File: config.mk
export PLATFORM = ihp-sg13g2
export DESIGN_NAME = phase_shift_calc_mc_flat
export DESIGN_NICKNAME = d
export VERILOG_FILES = /design/src/rtl/phase_calc_pkg.sv /design/src/rtl/phase_shift_calc_mc_if.sv /design/src/rtl/phase_shift_calc_mc_pipe.sv /design/src/rtl/phase_shift_calc_mc.sv /design/src/flat_wrapper.sv
export SDC_FILE = /design/constraint.sdc
export NUM_CORES = 2
export LEC_CHECK = 0
export BUFFER_PORTS_ARGS = -buffer_cell sg13g2_buf_4
export CAP_MARGIN = 20
export CORE_AREA = 18 18 388 391
export DETAILED_ROUTE_END_ITERATION = 12
export DIE_AREA = 0 0 406 409
export GPL_TIMING_DRIVEN = 0
export PLACE_DENSITY = 0.68
export RECOVER_POWER = 50
export SKIP_LAST_GASP = 1
export SYNTH_ARGS = -nofsm -noshare
export SYNTH_HDL_FRONTEND = slang
export SYNTH_HIERARCHICAL = 1
export SYNTH_SLANG_ARGS = --single-unit
File: constraint.sdc
create_clock -name clk -period 4.6 [get_ports clk]
set_input_delay 0.23 -clock clk [delete_from_list [all_inputs] [get_ports clk]]
set_output_delay 0.23 -clock clk [all_outputs]
set_load 0.01 [all_outputs]
File: src/rtl/phase_calc_pkg.sv
// Shared constants and types for the multi-channel phase shift calculator.
package phase_calc_pkg;
  localparam int PH_W_DEF = 32;
  localparam int T_W_DEF  = 32;
  localparam int CH_IDX_W = 4;

  typedef logic [PH_W_DEF-1:0] phase_t;

  // Control word that travels alongside the data through each pipeline stage.
  typedef struct packed {
    logic                vld;
    logic [CH_IDX_W-1:0] ch;
  } stage_ctl_t;

  function automatic int ch_w(input int n);
    return (n > 1) ? $clog2(n) : 1;
  endfunction
endpackage

File: src/rtl/phase_shift_calc_mc_if.sv
// Request/result bus of the phase shift calculator; master drives requests, slave returns results.
interface phase_shift_calc_mc_if
  import phase_calc_pkg::*;
#(
  parameter int CH_NUM = 4,
  parameter int PH_W   = PH_W_DEF,
  parameter int T_W    = T_W_DEF
);
  localparam int CH_W = ch_w(CH_NUM);

  logic            req_valid;
  logic            req_ready;
  logic [CH_W-1:0] req_ch;
  logic [PH_W-1:0] freq;
  logic [PH_W-1:0] current_phase;
  logic [PH_W-1:0] desired_phase;
  logic [T_W-1:0]  time_from_start;
  logic [PH_W-1:0] max_shift;
  logic            res_valid;
  logic [CH_W-1:0] res_ch;
  logic [PH_W-1:0] res_shift;
  logic            res_clamped;
  logic            req_err;

  modport master (
    output req_valid, req_ch, freq, current_phase, desired_phase, time_from_start, max_shift,
    input  req_ready, res_valid, res_ch, res_shift, res_clamped, req_err
  );

  modport slave (
    input  req_valid, req_ch, freq, current_phase, desired_phase, time_from_start, max_shift,
    output req_ready, res_valid, res_ch, res_shift, res_clamped, req_err
  );
endinterface

File: src/rtl/phase_shift_calc_mc_pipe.sv
// Three-stage shift pipeline: inc = freq*time, fut = cur+inc, shift = des-fut (mod 2^PH_W).
// Optional clamp of the final shift when PHASE_SHIFT_LIMIT_EN is defined.
module phase_shift_pipe
  import phase_calc_pkg::*;
#(
  parameter int PH_W = PH_W_DEF,
  parameter int T_W  = T_W_DEF,
  parameter int CH_W = 2
) (
  input  logic            clk,
  input  logic            reset_n,
  input  logic            flush,
  input  logic            in_vld,
  input  logic [CH_W-1:0] in_ch,
  input  logic [PH_W-1:0] freq,
  input  logic [T_W-1:0]  time_from_start,
  input  logic [PH_W-1:0] current_phase,
  input  logic [PH_W-1:0] desired_phase,
  input  logic [PH_W-1:0] max_shift,
  output logic            out_vld,
  output logic [CH_W-1:0] out_ch,
  output logic [PH_W-1:0] out_shift,
  output logic            out_clamped
);
  stage_ctl_t      s1_ctl, s2_ctl, s3_ctl;
  logic [PH_W-1:0] s1_inc, s1_cur, s1_des;
  logic [PH_W-1:0] s2_fut, s2_des;
  logic [PH_W-1:0] s3_shift;
  logic            s3_clamped;
  logic [PH_W-1:0] diff, shift_c;
  logic            clamp_hit;

  assign diff = s2_des - s2_fut;

`ifdef PHASE_SHIFT_LIMIT_EN
  logic signed [PH_W:0] diff_x, max_x;
  always_comb begin
    diff_x    = {diff[PH_W-1], diff};
    max_x     = {1'b0, max_shift};
    shift_c   = diff;
    clamp_hit = 1'b0;
    if (diff_x > max_x) begin
      shift_c   = max_shift;
      clamp_hit = 1'b1;
    end else if (diff_x < -max_x) begin
      shift_c   = -max_shift;
      clamp_hit = 1'b1;
    end
  end
`else
  logic unused_max_shift;
  assign unused_max_shift = ^max_shift;
  assign shift_c   = diff;
  assign clamp_hit = 1'b0;
`endif

  always_ff @(posedge clk) begin
    if (!reset_n) begin
      s1_ctl     <= '0;
      s2_ctl     <= '0;
      s3_ctl     <= '0;
      s1_inc     <= '0;
      s1_cur     <= '0;
      s1_des     <= '0;
      s2_fut     <= '0;
      s2_des     <= '0;
      s3_shift   <= '0;
      s3_clamped <= 1'b0;
    end else begin
      s1_ctl     <= '{vld: in_vld && !flush, ch: CH_IDX_W'(in_ch)};
      s2_ctl     <= '{vld: s1_ctl.vld && !flush, ch: s1_ctl.ch};
      s3_ctl     <= '{vld: s2_ctl.vld && !flush, ch: s2_ctl.ch};
      // Time is reduced to PH_W bits first: the product only matters mod 2^PH_W.
      s1_inc     <= freq * PH_W'(time_from_start);
      s1_cur     <= current_phase;
      s1_des     <= desired_phase;
      s2_fut     <= s1_cur + s1_inc;
      s2_des     <= s1_des;
      s3_shift   <= shift_c;
      s3_clamped <= clamp_hit;
    end
  end

  assign out_vld     = s3_ctl.vld;
  assign out_ch      = CH_W'(s3_ctl.ch);
  assign out_shift   = s3_shift;
  assign out_clamped = s3_clamped;
endmodule

File: src/rtl/phase_shift_calc_mc.sv
// Multi-channel phase shift calculator: handshake, result register, per-channel shift bank and done flags.
// Define PHASE_SHIFT_LIMIT_EN to clamp results to +/-max_shift.
module phase_shift_calc_mc
  import phase_calc_pkg::*;
#(
  parameter int CH_NUM = 4,
  parameter int PH_W   = PH_W_DEF,
  parameter int T_W    = T_W_DEF
) (
  input  logic                         clk,
  input  logic                         reset_n,
  input  logic                         flush,
  input  logic [CH_NUM-1:0]            done_clr,
  output logic [CH_NUM-1:0][PH_W-1:0]  ch_shift,
  output logic [CH_NUM-1:0]            ch_done,
  phase_shift_calc_mc_if.slave         bus
);
  localparam int CH_W = ch_w(CH_NUM);

  logic            accept, ch_ok;
  logic            p_vld, p_clamped;
  logic [CH_W-1:0] p_ch;
  logic [PH_W-1:0] p_shift;

  assign bus.req_ready = reset_n && !flush;
  assign accept        = bus.req_valid && bus.req_ready;
  assign ch_ok         = 32'(bus.req_ch) < CH_NUM;

  phase_shift_pipe #(.PH_W(PH_W), .T_W(T_W), .CH_W(CH_W)) u_pipe (
    .clk             (clk),
    .reset_n         (reset_n),
    .flush           (flush),
    .in_vld          (accept && ch_ok),
    .in_ch           (bus.req_ch),
    .freq            (bus.freq),
    .time_from_start (bus.time_from_start),
    .current_phase   (bus.current_phase),
    .desired_phase   (bus.desired_phase),
    .max_shift       (bus.max_shift),
    .out_vld         (p_vld),
    .out_ch          (p_ch),
    .out_shift       (p_shift),
    .out_clamped     (p_clamped)
  );

  always_ff @(posedge clk) begin
    if (!reset_n) begin
      bus.res_valid   <= 1'b0;
      bus.res_ch      <= '0;
      bus.res_shift   <= '0;
      bus.res_clamped <= 1'b0;
      bus.req_err     <= 1'b0;
      ch_shift        <= '0;
      ch_done         <= '0;
    end else begin
      bus.req_err   <= accept && !ch_ok;
      // The output register counts as in-flight too, so flush kills it.
      bus.res_valid <= p_vld && !flush;
      if (p_vld) begin
        bus.res_ch      <= p_ch;
        bus.res_shift   <= p_shift;
        bus.res_clamped <= p_clamped;
      end
      for (int i = 0; i < CH_NUM; i++) begin
        if (bus.res_valid && bus.res_ch == CH_W'(i)) begin
          ch_shift[i] <= bus.res_shift;
          ch_done[i]  <= 1'b1;
        end else if (done_clr[i]) begin
          ch_done[i] <= 1'b0;
        end
      end
    end
  end
endmodule

File: src/flat_wrapper.sv
// flat-port wrapper written by rule: the top's interface ports become plain ports
module phase_shift_calc_mc_flat import phase_calc_pkg::*;
#(
  parameter int CH_NUM = 4,
  parameter int PH_W   = PH_W_DEF,
  parameter int T_W    = T_W_DEF
)
  (clk, reset_n, flush, done_clr, ch_shift, ch_done, bus_req_valid, bus_req_ch, bus_freq, bus_current_phase, bus_desired_phase, bus_time_from_start, bus_max_shift, bus_req_ready, bus_res_valid, bus_res_ch, bus_res_shift, bus_res_clamped, bus_req_err);
  phase_shift_calc_mc_if #(.CH_NUM(CH_NUM), .PH_W(PH_W), .T_W(T_W)) bus_i ();
  input  logic clk;
  input  logic reset_n;
  input  logic flush;
  input  logic [CH_NUM-1:0] done_clr;
  output logic [CH_NUM-1:0][PH_W-1:0] ch_shift;
  output logic [CH_NUM-1:0] ch_done;
  input wire logic [$bits(bus_i.req_valid)-1:0] bus_req_valid;
  input wire logic [$bits(bus_i.req_ch)-1:0] bus_req_ch;
  input wire logic [$bits(bus_i.freq)-1:0] bus_freq;
  input wire logic [$bits(bus_i.current_phase)-1:0] bus_current_phase;
  input wire logic [$bits(bus_i.desired_phase)-1:0] bus_desired_phase;
  input wire logic [$bits(bus_i.time_from_start)-1:0] bus_time_from_start;
  input wire logic [$bits(bus_i.max_shift)-1:0] bus_max_shift;
  output wire logic [$bits(bus_i.req_ready)-1:0] bus_req_ready;
  output wire logic [$bits(bus_i.res_valid)-1:0] bus_res_valid;
  output wire logic [$bits(bus_i.res_ch)-1:0] bus_res_ch;
  output wire logic [$bits(bus_i.res_shift)-1:0] bus_res_shift;
  output wire logic [$bits(bus_i.res_clamped)-1:0] bus_res_clamped;
  output wire logic [$bits(bus_i.req_err)-1:0] bus_req_err;
  assign bus_i.req_valid = bus_req_valid;
  assign bus_i.req_ch = bus_req_ch;
  assign bus_i.freq = bus_freq;
  assign bus_i.current_phase = bus_current_phase;
  assign bus_i.desired_phase = bus_desired_phase;
  assign bus_i.time_from_start = bus_time_from_start;
  assign bus_i.max_shift = bus_max_shift;
  assign bus_req_ready = bus_i.req_ready;
  assign bus_res_valid = bus_i.res_valid;
  assign bus_res_ch = bus_i.res_ch;
  assign bus_res_shift = bus_i.res_shift;
  assign bus_res_clamped = bus_i.res_clamped;
  assign bus_req_err = bus_i.req_err;
  phase_shift_calc_mc #(.CH_NUM(CH_NUM), .PH_W(PH_W), .T_W(T_W)) u_core (.clk(clk), .reset_n(reset_n), .flush(flush), .done_clr(done_clr), .ch_shift(ch_shift), .ch_done(ch_done), .bus(bus_i));
endmodule
==> flow_summary.toml <==
[critical_path]
path_delay_family = "buffers and inverters"
cp_num_buf_inv = 34
worstPathMaxFanout = 8
r2r_start = "u_core/u_pipe/s1_cur[0]"
critical_path_depth = 49
worstPathRequired_ns = 4.75
start_kind = "input pin"
reg2reg_slack_ns = 0.36
cp.arrival_ns = 4.96
r2r-end = "u_core/u_pipe/s2_fut[31]"
cpMostUsedCell = "buf_1"
rr_worst_depth = 32
criticalPathCategory = "input pin to register"
critPathSlowestCell = "o21ai_1"
endpoint_kind = "register"
max_stage_delay_ns = 0.24

[timing]
worst_pin_slew_ns = 0.513
relSlewSlack_pct = 79.6
final_hold_viol_count = 0
timing.fmax_mhz = 208
slew_viol_final = 0
setup_violations = 5
whs_ns = 0.105
finalClockSkew_ns = 0.00943
finalCritPeriodShare_pct = 105
finalWorstSetupSlack_ns = -0.213
grt_setup_unrepaired = "yes"
drv_fanout = 0
min_period_ns = 4.81

[floorplan]
num_tap_cells = 0
die_y_um = 409
start_util_pct = 49.7
coreArea_um2 = 137000
rows = 98
die_x_um = 406
ios = 340
dieArea_um2 = 166000

[drt]
wl_per_cell_um = 28.0
vias = 38200
postRouteAntennaNets = 0
vias_per_cell = 5.96
totalWireLength_um = 179000
firstDrtPassIters = 5
route.detailed.drc = 0
drt_iter0_markers = 2700

[finish]
area_growth_pct = 19.3
finalNonFillerCells = 6402
fin_nets = 6571
drive_above_1_share_pct = 8.70
antennaDiodeCount = 0
n_fill_cell = 7750
final_area_um2 = 81100

[placement]
dp_hpwl_um = 152000
dpl.cell_count = 6145
gp_congestion = 0.526
placedInstanceArea_um2 = 76100
port_buffers = 258

[power]
intPower_uw = 15700
p_comb_share_pct = 70.0
power_density_nw_per_um2 = 327
p_sw_share_pct = 40.9
seqPwrFrac_pct = 19.6
cellLeakagePower_uw = 3.93
p_sw_uw = 10900
pwr-share-clk_pct = 10.4
irDropWorstVdd_v = 0.0323

[job]
maxCapViolCount = 0

[clock_network]
numCtsBuffers = 56
cts.reportedPaths.clkPinSlew_ns = 0.02
cts_hold_buf = 0
clk_latency_ns = 0.28
cts-htree-levels = 3
root_buffer = "buf_16"
clockBufferDepth = 3
cts_sinks = 369
cts_tree = "built"

[logic_synthesis]
synth_most_common_cell = "nand2_1"
synth_cell_types = 40
synth_warnings = 5
synth_top_flop_cell = "dfrbpq_1"
seq_area_frac_synth_pct = 26.6
synth_top_area_share_pct = 26.6
yosys-top-cells-count = "840 x nand2_1, 793 x xnor2_1, 478 x o21ai_1, 395 x nor2_1, 369 x dfrbpq_1"
synthCells = 5286
synth_area_leader_cell = "dfrbpq_1"
synth_area_per_cell_um2 = 12.9
synth-seq-cells = 369
synthTopCellsByArea = "dfrbpq_1 27%, xnor2_1 17%, nand2_1 9.0%, o21ai_1 6.4%, xor2_1 5.2%"
synth_area_um2 = 68000

[min_path]
hold_path_class = "input pin to register"
worstHoldEndpoint = "u_core/u_pipe/s1_des[14]"
min_from = "bus_desired_phase[14]"
whs_path_depth = 2

[grt]
grtUsageTotal_pct = 13.5
antenna_found_initial = 2
gr-total-overflow = 0
grt_max_degree = 9
grt_pass1_wl_um = 258000
grt_pass1_vias = 35300

[outcome]
status = "finished with violations"
violations = "negative setup slack"
==> state kept, by name, indices dropped and copies added, names as in the netlist, 3 cells and up <==
signal / flops
u_core/u_pipe/s2_fut: 32
u_core/ch_shift: 128
u_core/u_pipe/out_shift: 32
u_core/u_pipe/s2_ctl: 3
u_core/u_pipe/s2_des: 32
u_core/u_pipe/s1_cur: 32
u_core/u_pipe/s1_inc: 32
u_core/bus.res_shift: 32
u_core/ch_done: 4
u_core/u_pipe/s1_des: 32
u_core/u_pipe/s1_ctl: 3
==> layer usage <==
metal	up-vias	routed length [um]	GRT usage (%)
Metal5	-	642	0.00408
Metal4	80	16100	1.41
Metal3	1600	73300	20.1
Metal2	17200	89100	33.9
Metal1	19300	-	-
==> cell families (layout without fill, tap and decap cells) <==
logic type	after synthesis	in the layout	synth area share [%]
buf+inv	596	1345	8.12
other cells	4	371	0.0427
xor+xnor	1038	1038	22.2
simple gates	2265	2265	27.8
mux	55	55	1.50
compound gates	959	959	13.8
flops	369	369	26.6
==> how the worst max path moves through the flow <==
stage / from / endpoint / slack (ns)
floorplan: bus_freq[5] / u_core/u_pipe/s1_inc[31] / 0.71
global placement: bus_freq[1] / u_core/u_pipe/s1_inc[31] / -0.43
detailed placement: bus_freq[0] / u_core/u_pipe/s1_inc[31] / -1.90
CTS: bus_freq[7] / u_core/u_pipe/s1_inc[31] / 0.002
global route: bus_freq[0] / u_core/u_pipe/s1_inc[31] / -0.44
finish: bus_freq[6] / u_core/u_pipe/s1_inc[15] / -0.21
==> final cells by class <==
type	instances	area, um2	share of cell area (%)
Buffer	462	5100	6.29
Clock buffer	58	2630	3.24
Clock inverter	1	5.44	0.00671
Inverter	132	719	0.886
Multi-Input combinational cell	4317	44600	55.0
Sequential cell	369	18100	22.3
Tie cell	371	2690	3.32
Timing Repair Buffer	692	7310	9.01
==> stage by stage <==
stage,TNS (ns),power (uW),utilization [%],setup WS (ns)
after floorplan,0,18900,-,0.705
after global placement,-1.84,21100,54.3,-0.425
after detailed placement,-21.47,21600,55.6,-1.90
after CTS,0,25800,58.6,0.00180
after global routing,-2.77,28800,59.2,-0.440
final,-0.538,26500,59.2,-0.213
==> power by group through the flow <==
stage          Sequential (uW)  Combinational, uW  Clock, uW
3_5_place_dp              5250              16300          0
3_3_place_gp              5240              15900          0
5_1_grt                   5230              20600       2890
4_1_cts                   5210              17800       2780
2_1_floorplan             5220              13700          0
6_report                  5210              18600       2760
==> placed cells by master (no fill, tap or decap), drive strengths merged, types with 125 or more instances in the layout <==
cell / instances
xor2: 245
nand2b: 140
buf: 1167
xnor2: 793
inv: 133
nor2: 398
dfrbpq: 369
a21oi: 274
and2: 282
o21ai: 478
or2: 125
tiehi: 369
nand2: 841
nand3: 172
==> timing repair <==
action                     in CTS  in global routing
setup buffers                 121                 88
setup endpoints to repair      18                 17
gates resized for setup       148                191
pin swaps                      60                107
Note: power is estimated with default switching activity, not from simulation.
